### src/rtl/matrix_column_scanner.sv
// rtl/matrix_column_scanner.sv - double-buffered 5x7 LED matrix column scanner with per-slot blanking
module matrix_column_scanner #(
    parameter int CLOCK_DIVIDER     = 50000,  // cycles per column slot
    parameter int BLANK_CYCLES      = 16,     // dark cycles at the start of each slot
    parameter bit ROW_ACTIVE_LOW    = 1'b0,   // invert rows
    parameter bit COLUMN_ACTIVE_LOW = 1'b1    // invert columns
) (
    input  logic       clock,         // system clock, rising edge
    input  logic       reset_n,       // asynchronous active-low reset
    input  logic       enable,        // scan enable, low blanks the matrix
    input  logic [6:0] column_4,      // pixel pattern for column 4, 1 = LED on
    input  logic [6:0] column_3,
    input  logic [6:0] column_2,
    input  logic [6:0] column_1,
    input  logic [6:0] column_0,
    output logic [6:0] rows,          // row drive for the scanned column
    output logic [4:0] columns,       // one-hot column select
    output logic [2:0] column_index,  // column being scanned, 4..0
    output logic       frame_start    // one-cycle pulse after a frame load
);

    localparam int TICK_W = (CLOCK_DIVIDER > 1) ? $clog2(CLOCK_DIVIDER) : 1;
    localparam logic [TICK_W-1:0] TICK_LAST = TICK_W'(CLOCK_DIVIDER - 1);

    localparam logic [1:0] IDLE  = 2'd0;
    localparam logic [1:0] BLANK = 2'd1;
    localparam logic [1:0] DRIVE = 2'd2;

    localparam logic [2:0] COL_FIRST = 3'd4;
    localparam logic [6:0] ROW_POL   = {7{ROW_ACTIVE_LOW}};
    localparam logic [4:0] COL_POL   = {5{COLUMN_ACTIVE_LOW}};

    logic [1:0]        state;
    logic [TICK_W-1:0] tick;
    logic [4:0][6:0]   frame;

    logic [1:0]        state_n;
    logic [TICK_W-1:0] tick_n;
    logic [2:0]        index_n;
    logic [4:0][6:0]   frame_n;
    logic              load;
    logic              blank_n;
    logic              lit_n;
    logic [6:0]        raw_rows_n;
    logic [4:0]        raw_cols_n;

    function automatic logic [6:0] pick(input logic [4:0][6:0] f, input logic [2:0] i);
        case (i)
            3'd0:    return f[0];
            3'd1:    return f[1];
            3'd2:    return f[2];
            3'd3:    return f[3];
            3'd4:    return f[4];
            default: return 7'h00;
        endcase
    endfunction

    // Slot position: tick and column index for the coming cycle, plus the
    // shadow-frame load that happens whenever a column-4 slot begins.
    always_comb begin
        tick_n  = tick;
        index_n = column_index;
        load    = 1'b0;
        if (!enable) begin
            tick_n  = '0;
            index_n = COL_FIRST;
        end else if (state == IDLE) begin
            tick_n  = '0;
            index_n = COL_FIRST;
            load    = 1'b1;
        end else if (tick == TICK_LAST) begin
            tick_n = '0;
            if (column_index == 3'd0) begin
                index_n = COL_FIRST;
                load    = 1'b1;
            end else begin
                index_n = column_index - 3'd1;
            end
        end else begin
            tick_n = tick + TICK_W'(1);
        end
    end

    always_comb begin
        frame_n = frame;
        if (load) begin
            frame_n = {column_4, column_3, column_2, column_1, column_0};
        end
    end

    generate
        if (BLANK_CYCLES > 0) begin : g_blank
            localparam logic [TICK_W-1:0] TICK_BLANK = TICK_W'(BLANK_CYCLES);
            assign blank_n = (tick_n < TICK_BLANK);
        end else begin : g_no_blank
            assign blank_n = 1'b0;
        end
    endgenerate

    // Outputs are computed from the next-cycle slot position so that the
    // registered pins line up with the state they describe.
    always_comb begin
        state_n    = IDLE;
        lit_n      = 1'b0;
        raw_rows_n = 7'h00;
        raw_cols_n = 5'h00;
        if (enable) begin
            state_n = blank_n ? BLANK : DRIVE;
            lit_n   = !blank_n;
        end
        if (lit_n) begin
            raw_cols_n = 5'b00001 << index_n;
            raw_rows_n = pick(frame_n, index_n);
        end
    end

    always_ff @(posedge clock or negedge reset_n) begin
        if (!reset_n) begin
            state        <= IDLE;
            tick         <= '0;
            column_index <= COL_FIRST;
            frame        <= '0;
            rows         <= ROW_POL;
            columns      <= COL_POL;
            frame_start  <= 1'b0;
        end else begin
            state        <= state_n;
            tick         <= tick_n;
            column_index <= index_n;
            frame        <= frame_n;
            rows         <= raw_rows_n ^ ROW_POL;
            columns      <= raw_cols_n ^ COL_POL;
            frame_start  <= load;
        end
    end

endmodule

### config.mk
export PLATFORM = asap7
export DESIGN_NAME = matrix_column_scanner
export DESIGN_NICKNAME = d
export VERILOG_FILES = /design/src/rtl/matrix_column_scanner.sv
export SDC_FILE = /design/constraint.sdc
export NUM_CORES = 1
export LEC_CHECK = 0
export ABC_AREA = 0
export CAP_MARGIN = 0
export CORE_AREA = 1.5 1.5 11.6 14.3
export CORNER = TC
export DETAILED_ROUTE_END_ITERATION = 12
export DIE_AREA = 0 0 13.1 15.8
export DONT_BUFFER_PORTS = 1
export SYNTH_ARGS = -nofsm -noshare
export SYNTH_HDL_FRONTEND = slang
export SYNTH_SLANG_ARGS = --single-unit
### constraint.sdc
# times in ps, capacitances in fF
create_clock -name clock -period 540 [get_ports clock]
set_clock_uncertainty 15 [all_clocks]
set_input_delay 54 -clock clock [delete_from_list [all_inputs] [get_ports clock]]
set_output_delay 54 -clock clock [all_outputs]
set_load 1 [all_outputs]
==> run summary, run 1 <==
Placed Area - 53.7 sq um
DRT Pass-1 Iters - 4
Gr ovfl total - 0
Total Wirelength - 1030 um
Leakage Power - 40.6 nW
Period Utilization, post-route - 87.2%
Post-Layout Cell Count - 544
Num CTS Buffers - 9
Largest net degree at the start of global routing - 81
Post-CTS Setup Repair Bufs - 0
FMAX - 2.12 GHz
Post-synthesis cell type count - 33
Final estimated routing congestion in global placement - 0.529
Maximum root-to-sink buffer count - 2
Max-Slew Margin vs Limit - 52.9%
RR Startpoint - tick[0]
Io pins - 54
Clock-pin slew on the worst setup and hold paths - 23 ps
WL M3 - 528 um
Crit. End Element - register
Top cells by area, synth - DFFASRHQNx1 (53%), OA21x2 (9.1%), NAND2x1 (9.0%)
Final Core Density - 48.8%
Initial DRC Count - 104
Status - finished with violations
Async set-reset flop share out of synthesis - 100%
Top_reg_cell synth - DFFASRHQNx1
Syn Area/Cell - 0.160 sq um
Total negative slack - 0 ps
Synthesis-stage register bit count - 69
Min Hold Slack - -2.99 ps
Final setup viols - 0
Critical path arrival - 498 ps
Vias in the first global route - 3232
First-pass GRT wire length - 1590 um
M2 Routed Length - 370 um
Clock Sinks - 69
Switching Share - 29.1%
DP Cell Count - 454
Mapped cell area - 49.3 sq um
Die extent in y - 15.8 um
Initial Util - 39.5%
Number of remaining DRC errors - 0
Hold Crit Class - primary input to asynchronous set/reset pin
Design area - 60.9 sq um
Row count - 46
Area leader, netlist - DFFASRHQNx1
CTS tree - done
Flop pwr share - 45.8%
CP required - 567 ps
Reg-to-reg setup timing slack - 69 ps
Fill count - 636
Die area - 207 sq um
CTS H-tree depth - 3
Routed via count - 3418
PD cells - 4640 nW/um^2
Worst reg2reg endpoint - columns[3]
IO buf count - 0
Internal Power - 200 uW
Clock share of power - 36.2%
Antenna fix cells - 0
Final net count - 485
Share of cells above drive strength 1 - 37.6%
Vias/cell - 6.28
Root Buffer - BUFx4
CP max FO - 14
Routed wl M4 - 82 um
VDD IR max - 0.00127 V
Combinational fraction of design power - 18.0%
Post-route minimum period - 471 ps
P_sw - 82.3 uW
Final ANT Viol Nets - 0
Max cap viols - 0
Slew Viols, Final - 0
Die Width - 13.1 um
Synth warn - 1
Drt wl/cell - 1.89 um
Clk Latency, worst-skew pair - 63 ps
R2R cell count - 7
Synth top area share - 53.0%
Tightest Pin Transition - 151 ps
RSZ-0062 raised after global routing - no
Total GRT Usage - 6.14%
CP startpoint kind - register
Synth-to-Final Area Change - 23.5%
Failing checks - negative hold slack
Core area - 125 sq um
Sequential fraction of the synthesis area - 53.0%
Syn Inst Count - 309
WS Path Type - register to register
Hold Vio Cnt, Final - 4
Post-DP HPWL - 695 um
## layout make-up
cell class	count	area [sq um]	share of cell area [%]
flip-flops and latches	69	26.2	43.0
multi-input cells	198	20.6	33.9
repair buffers	75	5.64	9.27
tie cells	69	3.02	4.96
well taps	92	2.68	4.41
clock buffers	13	1.41	2.32
inverters	25	1.09	1.80
clock inverters	3	0.233	0.383
## cell usage in the layout, fill, tap and decap left out, drive strengths merged
cell type  count
AND4           6
AOI211         1
AO22           6
OAI21          2
AND3          16
BUF           88
INV           28
OR2            5
NOR3           1
XNOR2          2
NOR2           3
TIEHI         69
DFFASRHQN     69
AO221          7
OA21          44
AND5           7
AO21           3
XOR2           3
OR5            2
NAND2         56
OR3            5
OA33           1
NAND3          1
AOI21          1
OA211         10
AND2           6
OA31           1
OR4            9
## cells by family after synthesis
family	synth area share, %
buffers and inverters	5.00
DFF	53.0
and+or+nand+nor	22.8
other	0.0887
AOI/OAI and AO/OA	17.5
xor gates and xnor gates	1.63
## per-stage QoR
stage	total power [mW]	worst slack, ps
final	0.282	68.9
after global routing	0.292	59.9
after CTS	0.283	71.4
after detailed placement	0.165	72.3
after global placement	0.165	77.8
after floorplan	0.163	104
## repair_timing
item                                    in CTS  in global routing
hold endpoints to repair                   106                  1
hold buffers                                73                  1
endpoints found under the setup margin       0                  0
## power by group through the flow
stage	Combinational, mW	Clock, mW	Sequential (mW)
finish	0.0509	0.102	0.129
global route	0.0536	0.109	0.130
CTS	0.0504	0.103	0.129
detailed placement	0.0322	0	0.133
global placement	0.0321	0	0.133
floorplan	0.0305	0	0.132
## state kept, by name, indices dropped and copies added (netlist names)
register	flops
tick	16
rows	7
state	2
frame_start	1
columns	5
column_index	3
frame	35
## cell usage after synthesis, types with 6 or more instances
library cell  count
AND2x2            6
AND3x1           16
AND4x1            6
AND5x1            7
AO221x1           7
AO22x1            6
BUFx2            14
DFFASRHQNx1      69
INVx1            25
NAND2x1          51
OA211x2          10
OA21x2           44
OR4x1             8
## how the worst max path moves through the flow
stage	from	end	slack, ps	cells after the start
6_report	tick[0]	columns[3]	69	7
4_1_cts	tick[0]	columns[1]	71	7
5_1_grt	tick[0]	columns[1]	60	7
2_1_floorplan	tick[0]	columns[4]	104	9
3_5_place_dp	tick[0]	columns[1]	72	7
3_3_place_gp	tick[0]	columns[3]	78	7
## worst max-delay path: stages, from the launching register on
cell and delay (ps):
DFFASRHQNx1 81, OR5x1 76, OR4x1 55, OR3x1 45, OR2x2 33, OA211x2 33, OR4x2 80, NAND2x2 25
## per-layer routing
metal / track usage, % / vias to the layer above / part of all wire (%)
M1: - / 1286 / -
M2: 12.6 / 1944 / 36
M3: 12.5 / 150 / 51
M4: 2.41 / 38 / 8.0
M5: 2.45 / 0 / 4.4
M6: 0 / 0 / 0
M7: 0 / - / 0
Power figures use the tool's default switching activity.
==> run 2: changes to the inputs <==
MAX_ROUTING_LAYER = M5   (was not set)
==> run 2 against run 1 <==
Effect of this change: the run now ends clean; maximum frequency is 1.1% higher; cell count is 0.18% lower; first-iteration DRC count is 23% lower; sequential share of layout area hardly changed; worst hold slack better by 5.7 ps; register-to-register slack better by 5 ps; sequential power hardly changed; global-route usage is 1.7 points higher; design area hardly changed; count of clock-buffer cells in the layout is 1 lower; combinational power hardly changed; critical path type unchanged; critical endpoint unchanged; largest cell class unchanged; largest power group unchanged.
==> run summary, run 2 (same netlist as run 1, synthesis figures left out) <==
Crit path cell chain - OR5x1, OR4x1, OR3x1, OR2x2, OA211x2, OR4x2, NAND2x2
Slew Viols, Final - 0 (unchanged)
Max-Slew Margin vs Limit - 51.6% (-1.3 points)
Reg with most FFs - frame
Crit-path max cell delay - 81 ps (about the same)
GR Util M4 - 1.51% (-0.90 points)
Global-route track usage on M2 - 13.1% (+0.49 points)
Share of cells above drive strength 1 - 37.5% (-0.14 points)
Synth-to-Final Area Change - 23.5% (about the same)
Dpl ws - 72.7 ps (+0.418 ps)
Maximum root-to-sink buffer count - 2 (unchanged)
Status - finished, final reports clean
Largest register FFs - 35 (unchanged)
IO buf count - 0 (unchanged)
Tightest Pin Transition - 155 ps (+4.10 ps)
RSZ-0062 raised after global routing - no
Gr ovfl total - 0 (unchanged)
Core area - 125 sq um (unchanged)
Routed via count - 3377 (-1.2%)
Row count - 46 (unchanged)
Internal Power - 202 uW (+1.2%)
Clock share of power - 37.4% (+1.2 points)
Post-route minimum period - 466 ps (-5.03 ps)
Hold Vio Cnt, Final - 0 (-4)
Final ANT Viol Nets - 0 (unchanged)
CP startpoint kind - register
Die extent in y - 15.8 um (unchanged)
Clk Latency, worst-skew pair - 63 ps (about the same)
Final net count - 484 (-0.21%)
Total GRT Usage - 7.83% (+1.7 points)
Crit path buffers/inverters - 0 (unchanged)
First-pass GRT wire length - 1580 um (-0.32%)
CTS tree - done
Drt wl/cell - 1.84 um (-2.4%)
Die area - 207 sq um (unchanged)
Combinational fraction of design power - 17.6% (-0.4 points)
Design area - 60.9 sq um (about the same)
WS Path Type - register to register
Root Buffer - BUFx4
Worst Slack Setup Final - 74.0 ps (+5.03 ps)
PD cells - 4710 nW/um^2 (+1.7%)
Grt M3 use - 12.5% (-0.029 points)
P_sw - 84.6 uW (+2.8%)
Clock Sinks - 69 (unchanged)
Most common cell after layout, fill and taps aside - BUFx2
Min Hold Slack - 2.70 ps (+5.69 ps)
Vias in the first global route - 3278 (+1.4%)
Num CTS Buffers - 9 (unchanged)
Grt peak-use layer - M2
Max cap viols - 0 (unchanged)
Clock-pin slew on the worst setup and hold paths - 23 ps (about the same)
Critical path arrival - 493 ps (-5 ps)
Placed Area - 53.7 sq um (unchanged)
Vias/cell - 6.22 (-1.0%)
Number of remaining DRC errors - 0 (unchanged)
Total Wirelength - 1000 um (-2.5%)
FMAX - 2.15 GHz (+1.1%)
Final setup viols - 0 (unchanged)
DRT Pass-1 Iters - 3 (-1)
Hold Crit Class - primary input to asynchronous set/reset pin
Crit. End Element - register
Io pins - 54 (unchanged)
Post-DP HPWL - 685 um (-1.5%)
CTS H-tree depth - 3 (unchanged)
Initial DRC Count - 80 (-23%)
Largest net degree at the start of global routing - 81 (unchanged)
Initial Util - 39.5% (unchanged)
Die Width - 13.1 um (unchanged)
Flop pwr share - 45.0% (-0.8 points)
Most frequent cells in the layout - BUFx2 (73), DFFASRHQNx1 (69), TIEHIx1 (69), NAND2x1 (51), OA21x2 (44)
Switching Share - 29.5% (+0.33 points)
VDD IR max - 0.00127 V (-0.35%)
CP required - 567 ps (about the same)
CP max stage cell - OR4x2
CP max FO - 14 (unchanged)
Top delay family on crit path - simple AND/OR/NAND/NOR gates
Antenna fix cells - 0 (unchanged)
Post-CTS Setup Repair Bufs - 0 (unchanged)
Leakage Power - 40.7 nW (+0.38%)
Total negative slack - 0 ps (unchanged)
Period Utilization, post-route - 86.3% (-0.93 points)
Largest registers - frame (35), tick (16), rows (7)
Final estimated routing congestion in global placement - 0.568 (+7.3%)
[run 2: final timing paths]
check,from,end,slack (ps),cells past startpoint
max,tick[0],columns[3],74,7
min,reset_n,rows[1],3,2
max reg2reg,tick[0],columns[3],74,7
min reg2reg,frame[13],frame[13],44,1
max in group asynchronous,reset_n,column_index[2],442,2
min in group clock,enable,tick[3],4,2
[run 2: final cells by class]
cell class / instances / area, sq um
tie cells: 69 / 3.02
repair buffers: 74 / 5.57
multi-input cells: 198 / 20.6
clock inverters: 4 / 0.350
fillers: 644 / 63.8
well taps: 92 / 2.68
flip-flops and latches: 69 / 26.2
clock buffers: 12 / 1.40
inverters: 25 / 1.09
[run 2: repair_timing]
item	CTS	global route
endpoints found under the hold margin	106	0
hold buffers	73	0
endpoints found under the setup margin	0	0
[run 2: per-layer routing]
metal | part of all wire [%] | routed length (um)
M2 | 37 | 373
M3 | 52 | 516
M4 | 6.9 | 69
M5 | 4.1 | 41
M6 | 0 | 0
M7 | 0 | 0
[run 2: through the flow]
step           power (mW)  util, %  cells
2_1_floorplan       0.163        -    377
3_3_place_gp        0.165     43.1    454
3_5_place_dp        0.165     43.1    454
4_1_cts             0.289     48.8    543
5_1_grt             0.297     48.8    543
6_report            0.287     48.8    543
[run 2: power by group through the flow]
stage	registers (mW)	logic (mW)	clock network, mW
global route	0.130	0.0535	0.114
floorplan	0.132	0.0305	0
finish	0.129	0.0506	0.107
detailed placement	0.133	0.0323	0
CTS	0.129	0.0504	0.109
global placement	0.133	0.0321	0
==> run 3: changes to the inputs <==
CTS_BUF_LIST = BUFx4_ASAP7_75t_R BUFx8_ASAP7_75t_R   (was not set)
MAX_ROUTING_LAYER = not set   (was M5)
==> run 3 against run 2 <==
Effect of this change: the flow now finishes with violations (negative hold slack); non-clock buffer count rose by 1; worst setup slack lost 4.9 ps; worst hold slack worse by 3.2 ps; maximum frequency fell by 1.0%; clock power is essentially flat; critical path depth unchanged; critical path type unchanged; largest power group unchanged.
==> run summary, run 3 (same netlist as run 1, synthesis figures left out) <==
Hold Vio Cnt, Final - 2 (+2)
IO buf count - 0 (unchanged)
Clock-pin slew on the worst setup and hold paths - 22 ps (about the same)
Die extent in y - 15.8 um (unchanged)
DRT Pass-1 Iters - 4 (+1)
CTS tree - done
Final net count - 485 (+0.21%)
Initial Util - 39.5% (unchanged)
Io pins - 54 (unchanged)
Routed via count - 3430 (+1.6%)
Crit-path max cell delay - 81 ps (about the same)
Min Hold Slack - -0.546 ps (-3.24 ps)
Slew Viols, Final - 0 (unchanged)
Post-route minimum period - 471 ps (+4.89 ps)
Core area - 125 sq um (unchanged)
Total Wirelength - 1020 um (+2.3%)
Final Core Density - 48.9% (about the same)
Tightest Pin Transition - 156 ps (+0.831 ps)
Worst reg2reg endpoint - columns[3]
Final ANT Viol Nets - 0 (unchanged)
Crit path cell chain - OR5x1, OR4x1, OR3x1, OR2x2, OA211x2, OR4x2, NAND2x2
Total negative slack - 0 ps (unchanged)
Number of remaining DRC errors - 0 (unchanged)
Clk Latency, worst-skew pair - 63 ps (about the same)
Switching Share - 28.8% (-0.70 points)
Clock share of power - 36.8% (-0.6 points)
Hold Crit Class - primary input to asynchronous set/reset pin
CTS H-tree depth - 3 (unchanged)
Root Buffer - BUFx4
Failing checks - negative hold slack
DP Cell Count - 454 (unchanged)
CP max stage cell - DFFASRHQNx1
WS Path Type - register to register
Largest register FFs - 35 (unchanged)
Vias/cell - 6.31 (+1.4%)
PD cells - 4670 nW/um^2 (-0.84%)
First-pass GRT wire length - 1590 um (+0.25%)
CP max FO - 14 (unchanged)
Flop pwr share - 45.4% (+0.4 points)
RSZ-0062 raised after global routing - no
Reg-to-reg setup timing slack - 69 ps (-5 ps)
Clock Sinks - 69 (unchanged)
Worst Slack Setup Final - 69.1 ps (-4.89 ps)
Num CTS Buffers - 9 (unchanged)
Dpl ws - 72.3 ps (-0.418 ps)
P_sw - 82.0 uW (-3.1%)
Final setup viols - 0 (unchanged)
VDD IR max - 0.00136 V (+7.0%)
RR Startpoint - tick[0]
Share of cells above drive strength 1 - 37.6% (+0.14 points)
Most common cell after layout, fill and taps aside - BUFx2
Synth-to-Final Area Change - 23.6% (about the same)
Vias in the first global route - 3229 (-1.5%)
Post-Layout Cell Count - 544 (+0.18%)
Maximum root-to-sink buffer count - 2 (unchanged)
Die area - 207 sq um (unchanged)
Critical path arrival - 498 ps (+4 ps)
Leakage Power - 40.7 nW (-0.13%)
Reg with most FFs - frame
Die Width - 13.1 um (unchanged)
Internal Power - 203 uW (+0.19%)
Period Utilization, post-route - 87.2% (+0.91 points)
Crit path launch - tick[0]
Most frequent cells in the layout - BUFx2 (73), DFFASRHQNx1 (69), TIEHIx1 (69), NAND2x1 (51), OA21x2 (44)
FMAX - 2.12 GHz (-1.0%)
Gr ovfl total - 0 (unchanged)
Status - finished with violations
Drt wl/cell - 1.88 um (+2.1%)
Row count - 46 (unchanged)
R2R cell count - 7 (unchanged)
Max cap viols - 0 (unchanged)
Largest registers - frame (35), tick (16), rows (7)
CP startpoint kind - register
Final estimated routing congestion in global placement - 0.529 (-6.8%)
Total GRT Usage - 6.13% (-1.7 points)
Post-DP HPWL - 695 um (+1.5%)
Total Power - 285 uW (-0.79%)
Max-Slew Margin vs Limit - 51.3% (-0.26 points)
Largest net degree at the start of global routing - 81 (unchanged)
Initial DRC Count - 96 (+20%)
Combinational fraction of design power - 17.8% (+0.2 points)
CP required - 567 ps (about the same)
Antenna fix cells - 0 (unchanged)
Crit. End Element - register
Post-CTS Setup Repair Bufs - 0 (unchanged)
run 3: critical path, delay by kind of cell (launching register included):
kind            cells  cell delay (ps)
compound gates      1               33
simple gates        6              316
flops               1               81
run 3: worst max path at each step:
stage                 endpoint  slack, ps
detailed placement  columns[1]         72
finish              columns[3]         69
global route        columns[1]         60
floorplan           columns[4]        104
global placement    columns[3]         78
CTS                 columns[1]         71
run 3: layout make-up:
type / count / area [sq um]
timing repair buffer: 75 / 5.64
tie: 69 / 3.02
fill: 633 / 63.8
sequential: 69 / 26.2
inverter: 25 / 1.09
multi-input combinational: 198 / 20.6
clock buffer: 13 / 1.47
tap: 92 / 2.68
clock inverter: 3 / 0.233
run 3: timing repair:
| item | CTS | global route |
|---|---|---|
| hold buffers | 73 | 1 |
| endpoints found under the hold margin | 106 | 1 |
| endpoints found under the setup margin | 0 | 0 |
run 3: per-layer routing:
layer  track usage [%]  routed length, um  vias to the layer above
M1                   -                  -                     1286
M2                12.6                367                     1935
M3                12.5                522                      167
M4                2.41                 86                       42
M5                2.45                 48                        0
M6                   0                  0                        0
M7                   0                  0                        -
run 3: metrics by stage:
stage / instance area [sq um] / hold WS, ps
2_1_floorplan: 52.3 / 12.3
3_3_place_gp: 53.7 / 22.6
3_5_place_dp: 53.7 / 22.7
4_1_cts: 60.9 / 1.31
5_1_grt: 60.9 / 2.30
6_report: 60.9 / -0.546
run 3: power by group through the flow:
stage	clock network [mW]	registers [mW]	logic, mW
after global placement	0	0.133	0.0321
final	0.105	0.129	0.0508
after global routing	0.111	0.130	0.0536
after detailed placement	0	0.133	0.0322
after floorplan	0	0.132	0.0305
after CTS	0.106	0.129	0.0504
